--- src/rtl/bus_arbiter.sv ---
// ----------------------------------------------------------------------------
// Module: bus_arbiter
//
// Purpose
//   Two-master bus arbiter. It takes level requests from master 0 (M0) and
//   master 1 (M1) and issues one-hot, registered grants. It also drives the
//   select line of the master-side 2:1 bus mux. M0 has fixed priority over M1.
//
//   Compile-time option: define BUS_ARB_TIMEOUT_EN to enable the hold timeout.
//   When it is enabled, an owner that has held the bus for MAX_HOLD
//   consecutive cycles loses it on the next edge if the other master is
//   waiting. The forced handover is flagged with a one-cycle arb_timeout
//   pulse. When the macro is left undefined, the hold counter is not built
//   and arb_timeout is tied to 0.
//
// Parameters
//   MAX_HOLD  max consecutive grant cycles before a forced handover (2..2**CNT_W)
//   CNT_W     width of the hold counter
//
// Ports
//   clk          in   rising-edge clock
//   reset_n      in   asynchronous active-low reset
//   m0_req       in   M0 bus request (level)
//   m1_req       in   M1 bus request (level)
//   m0_grant     out  M0 owns the bus (registered)
//   m1_grant     out  M1 owns the bus (registered)
//   m_sel        out  mux select, 0 = M0, 1 = M1 (registered)
//   arb_timeout  out  one-cycle pulse on a forced handover
// ----------------------------------------------------------------------------
module bus_arbiter #(
    parameter int MAX_HOLD = 16,
    parameter int CNT_W    = 4
) (
    input  logic clk,
    input  logic reset_n,
    input  logic m0_req,
    input  logic m1_req,
    output logic m0_grant,
    output logic m1_grant,
    output logic m_sel,
    output logic arb_timeout
);

    // Catch an illegal configuration at elaboration time: the counter must be
    // wide enough to reach MAX_HOLD-1, and a hold limit of one cycle is not supported.
    if (MAX_HOLD < 2 || (2 ** CNT_W) < MAX_HOLD) begin : g_bad_params
        $error("bus_arbiter: MAX_HOLD must be 2..2**CNT_W");
    end

    localparam logic [1:0] IDLE   = 2'd0;
    localparam logic [1:0] M0_GNT = 2'd1;
    localparam logic [1:0] M1_GNT = 2'd2;

    logic [1:0] state_q;
    logic [1:0] state_d;
    logic       m0_grant_q;
    logic       m1_grant_q;
    logic       m_sel_q;

    // High when the current owner must give up the bus this edge even though
    // it is still requesting. This signal is always 0 when the timeout is compiled out.
    logic       force_handover;

`ifdef BUS_ARB_TIMEOUT_EN
    localparam logic [CNT_W-1:0] HOLD_LAST = CNT_W'(MAX_HOLD - 1);

    logic [CNT_W-1:0] hold_cnt_q;
    logic [CNT_W-1:0] hold_cnt_d;
    logic             hold_full;
    logic             arb_timeout_q;

    // The counter saturates at MAX_HOLD-1. Reaching that value means the owner
    // has already held the bus for MAX_HOLD cycles, counting the cycle in progress.
    assign hold_full = (hold_cnt_q == HOLD_LAST);

    // A forced handover needs three conditions: a granted state, a saturated
    // counter, and both masters requesting. If the owner had dropped its
    // request, the normal release path would apply instead.
    assign force_handover = hold_full && m0_req && m1_req &&
                            ((state_q == M0_GNT) || (state_q == M1_GNT));

    // The counter clears on every state change and while idle. Otherwise it
    // counts the cycles spent in the same granted state and stops at the limit.
    always_comb begin
        hold_cnt_d = hold_cnt_q;
        if ((state_d != state_q) || (state_d == IDLE)) begin
            hold_cnt_d = '0;
        end else if (!hold_full) begin
            hold_cnt_d = hold_cnt_q + CNT_W'(1);
        end
    end

    always_ff @(posedge clk or negedge reset_n) begin
        if (!reset_n) begin
            hold_cnt_q    <= '0;
            arb_timeout_q <= 1'b0;
        end else begin
            hold_cnt_q    <= hold_cnt_d;
            arb_timeout_q <= force_handover;
        end
    end

    assign arb_timeout = arb_timeout_q;
`else
    assign force_handover = 1'b0;
    assign arb_timeout    = 1'b0;
`endif

    // Next-state logic.
    // - From IDLE, M0 wins a tie.
    // - An owner that drops its request hands the bus directly to a waiting
    //   peer, or returns to IDLE if no peer is waiting.
    // - A forced handover moves the grant to the peer that is waiting.
    always_comb begin
        state_d = state_q;
        case (state_q)
            IDLE: begin
                if (m0_req) begin
                    state_d = M0_GNT;
                end else if (m1_req) begin
                    state_d = M1_GNT;
                end
            end
            M0_GNT: begin
                if (!m0_req) begin
                    state_d = m1_req ? M1_GNT : IDLE;
                end else if (force_handover) begin
                    state_d = M1_GNT;
                end
            end
            M1_GNT: begin
                if (!m1_req) begin
                    state_d = m0_req ? M0_GNT : IDLE;
                end else if (force_handover) begin
                    state_d = M0_GNT;
                end
            end
            default: begin
                state_d = IDLE;
            end
        endcase
    end

    // The outputs are registered from the next-state decode. As a result, both
    // grants and the mux select always change on the same edge as the state.
    // The two grant flops are decoded from one state value, so they can never
    // both be high.
    always_ff @(posedge clk or negedge reset_n) begin
        if (!reset_n) begin
            state_q    <= IDLE;
            m0_grant_q <= 1'b0;
            m1_grant_q <= 1'b0;
            m_sel_q    <= 1'b0;
        end else begin
            state_q    <= state_d;
            m0_grant_q <= (state_d == M0_GNT);
            m1_grant_q <= (state_d == M1_GNT);
            m_sel_q    <= (state_d == M1_GNT);
        end
    end

    assign m0_grant = m0_grant_q;
    assign m1_grant = m1_grant_q;
    assign m_sel    = m_sel_q;

endmodule

--- config.mk ---
export PLATFORM = asap7
export DESIGN_NAME = bus_arbiter
export DESIGN_NICKNAME = d
export VERILOG_FILES = /design/src/rtl/bus_arbiter.sv
export SDC_FILE = /design/constraint.sdc
export NUM_CORES = 1
export LEC_CHECK = 0
export ABC_AREA = 1
export BUFFER_PORTS_ARGS = -buffer_cell BUFx4_ASAP7_75t_R
export CAP_MARGIN = 10
export CORE_AREA = 1 1 5.1 5.3
export CORNER = BC
export DETAILED_ROUTE_END_ITERATION = 8
export DIE_AREA = 0 0 6.1 6.3
export GPL_TIMING_DRIVEN = 0
export PLACE_DENSITY = 0.3
export SLEW_MARGIN = 25
export SYNTH_ARGS = -nofsm -noshare
export SYNTH_HDL_FRONTEND = slang
export SYNTH_SLANG_ARGS = --single-unit
--- constraint.sdc ---
# times in ps, capacitances in fF
create_clock -name clk -period 242 [get_ports clk]
set_input_delay 48.4 -clock clk [delete_from_list [all_inputs] [get_ports clk]]
set_output_delay 48.4 -clock clk [all_outputs]
set_load 2 [all_outputs]
Word-level counts from Yosys, hierarchy flattened:

Index checks and enable logic that the tools add are counted.

* eq/ne operators: 4
* muxes and demuxes: 7
* reductions and logical operators: 1

Operators by type and width (number)
* 2-bit 2-to-1 mux: 5
* 2-bit one-hot mux with 3 select lines: 1
* 2-bit by 1-bit equality test with 1-bit output, second input constant: 2
* 2-bit equality test, second input constant: 2
* 2-bit zero test: 1
* 1-bit 2-to-1 mux: 1

* flip-flop bits (word level): 4
* bits of input ports: 4
* output and inout port bits: 4

Depth between registers and ports, before layout:

* depth after elaboration: 4
* gate-level depth with buffers: 3
* gate-level depth less buffers: 3

Least setup slack after synthesis:

Ideal clock, no wire load.

* path kind: register to output
* from: reg m_sel_q (netlist: m_sel)
* to: out m_sel
* arrival time: 79.1 ps
* required time: 193.6 ps
* slack: 114.5 ps
* cell stages (with the launch flop): 3
* buffers on the path: 1
* path through: DFFASRHQNx1 INVx3 BUFx2

RTL lines
* start, declared: line 58 `logic m_sel_q;`
* start signal, assigned: line 158 `m_sel_q <= (state_d == M1_GNT);`
* end, declared: line 40 `output logic m_sel,`

No word-level cell between the ends.

Final worst setup path:

* from: reg m_sel_q (netlist: m_sel)
* to: out m_sel

No word-level cell between the ends.

==> flow_summary.json <==
{
  "rsz0062_at_grt": "no",
  "p_sw_mw": 0.0130,
  "arrival_ps": 119,
  "area_growth_syn_to_layout_pct": 95.9,
  "start_kind": "register",
  "ios": 8,
  "fin_skew_ps": 0.518,
  "crit_path_top_delay_cell": "DFFASRHQNx1",
  "finalPower_mw": 0.0463,
  "cell_internal_pwr_mw": 0.0333,
  "drtIter0Drc": 2,
  "swShare_pct": 28.1,
  "yosysTopAreaCellShare_pct": 41.6,
  "worst-endpoint-required_ps": 194,
  "fin_tns_setup_ps": 0,
  "die_height_microns": 6.30,
  "endpoint_kind": "primary output",
  "vias": 139,
  "cts.htree.levels": 1,
  "cts_resized": 0,
  "worstMarginPinSlew_ps": 37.5,
  "rows": 15,
  "critical_path_class": "reg2out",
  "cp_cell_sequence": "INVx3 > BUFx2 > BUFx4",
  "period_minus_slack_ps": 168,
  "synth-seq-cells": 2,
  "worstPathMaxFanout": 3,
  "cts_hold_buffers": 0,
  "seq_area_sq_um": 0.758,
  "clock-root-buffer": "BUFx2",
  "numCtsBuffers": 3,
  "hpwl_microns": 27.9,
  "vdd_drop_max_mv": 1.29,
  "grt_pass1_vias": 157,
  "syn_area_sq_um": 1.82,
  "timing.final.ws_setup_ps": 74.5,
  "via_per_inst": 2.53,
  "postSynthCellCount": 15,
  "crit_path_max_incr_delay_ps": 52,
  "io_buffers": 6,
  "cts.sinks": 2,
  "path_clk_slew_ps": 5,
  "synthFlopType": "DFFASRHQNx1",
  "max_cap_violations": 0,
  "drt-wirelength-per-cell_microns": 0.582,
  "nFillCells": 91,
  "multi_input_area_sq_um": 0.612,
  "drive_gt1_share_pct": 60.0,
  "core_area_sq_um": 16.4,
  "cts_setup_buffers": 0,
  "powerDensity_nw_per_um2": 13000,
  "die_w_microns": 6.10,
  "overflow": 0,
  "period_share_pct": 69.2,
  "syn_area_per_cell_sq_um": 0.122,
  "slew_viol_final": 0,
  "drtAntennaViolNets": 0,
  "p_comb_share_pct": 24.9,
  "final_hold_viol_count": 0,
  "grt_max_degree": 4,
  "dr.pass1.iters": 2,
  "drc": 0,
  "routed_wl_microns": 32,
  "power.share.sequential_pct": 26.1,
  "relSlewSlack_pct": 88.3,
  "ys_top_cells_by_count": "2 x BUFx2, 2 x DFFASRHQNx1, 2 x INVx1",
  "synthTopCellsByArea": "DFFASRHQNx1 42%, AND2x4 8.0%, BUFx2 8.0%",
  "yosys.cell_types.count": 12,
  "ys_seq_area_share_pct": 41.6,
  "clockBufferDepth": 2,
  "die_area_sq_um": 38.4,
  "status": "finished clean",
  "p_clk_share_pct": 49.0,
  "cts_tree": "built",
  "synth_warnings": 1,
  "setup_viol": 0,
  "nets": 31,
  "grt_pass1_wl_microns": 58,
  "place_ws_ps": 99.8,
  "synth_top_area_cell": "DFFASRHQNx1",
  "start_util_pct": 11.1,
  "grt_usage_pct": 1.42,
  "hold_class": "in2async",
  "clk_latency_ps": 24,
  "async_reset_ff_share_pct": 100,
  "clock.fmax_mhz": 5970,
  "gp_congestion": 0.457,
  "p_leak_nw": 1.47,
  "antennaDiodeCount": 0
}
## power by group through the flow
stage	Combinational (mW)	Sequential, mW	Clock, mW
after global routing	0.0121	0.0122	0.0246
after floorplan	0.00637	0.0121	0
final	0.0115	0.0121	0.0227
after CTS	0.0117	0.0121	0.0233
after global placement	0.0117	0.0122	0
after detailed placement	0.0116	0.0122	0
## layer usage
metal / wire length, microns / share of wire, % / GRT usage, %
M7: 0 / 0 / 0
M6: 0 / 0 / 0
M5: 2 / 6.3 / 1.63
M4: 8 / 25 / 1.61
M3: 8 / 25 / 1.63
M2: 12 / 38 / 2.56
## worst paths after layout
path	slack, ps	startpoint	cells past startpoint	endpoint
setup / recovery	74	m_sel	3	m_sel
hold / removal	20	reset_n	1	state_q[0]
setup reg to reg	148	m_sel	2	m_sel
hold reg to reg	53	state_q[0]	2	m_sel
max in group asynchronous	211	reset_n	1	m_sel
min in group clk	42	m0_req	3	state_q[0]
## layout by cell type (no fill, tap or decap), types with 2 or more instances in the layout
| cell type | synthesis | final |
|---|---|---|
| TIEHIx1 | 1 | 2 |
| DFFASRHQNx1 | 2 | 2 |
| BUFx4 | 0 | 6 |
| INVx1 | 2 | 2 |
| BUFx2 | 2 | 5 |
## critical path: cells and delay by family (launching register included)
| kind | cells | cell delay [ps] |
|---|---|---|
| DFF | 1 | 52 |
| buffers and inverters | 3 | 43 |
## layout make-up
class / count / area share, %
plain buffers: 2 / 4.08
clock buffers: 3 / 6.12
inverters: 4 / 6.12
multi-input cells: 5 / 17.1
repair buffers: 6 / 17.1
flip-flops and latches: 2 / 21.2
well taps: 30 / 24.5
tie cells: 3 / 3.67
## per-stage QoR
step | std cells | util [%] | cell area, sq um | hold slack, ps
floorplan | 16 | - | 1.87 | 31.5
global placement | 52 | 20.4 | 3.35 | 45.5
detailed placement | 52 | 20.4 | 3.35 | 45.5
CTS | 55 | 21.8 | 3.57 | 20.1
global route | 55 | 21.8 | 3.57 | 18.9
finish | 55 | 21.8 | 3.57 | 20.4
## flip-flops by register name, indices dropped and copies added (netlist names)
name     cells
m_sel        1
state_q      1
## cell families after synthesis
logic type	count (synthesis)	share of synthesized area, %
other cells	2	4.80
buf+inv	6	20.0
simple gates	3	20.8
flops	2	41.6
compound gates	2	12.8
No activity file was read; power rests on OpenSTA's default activity.
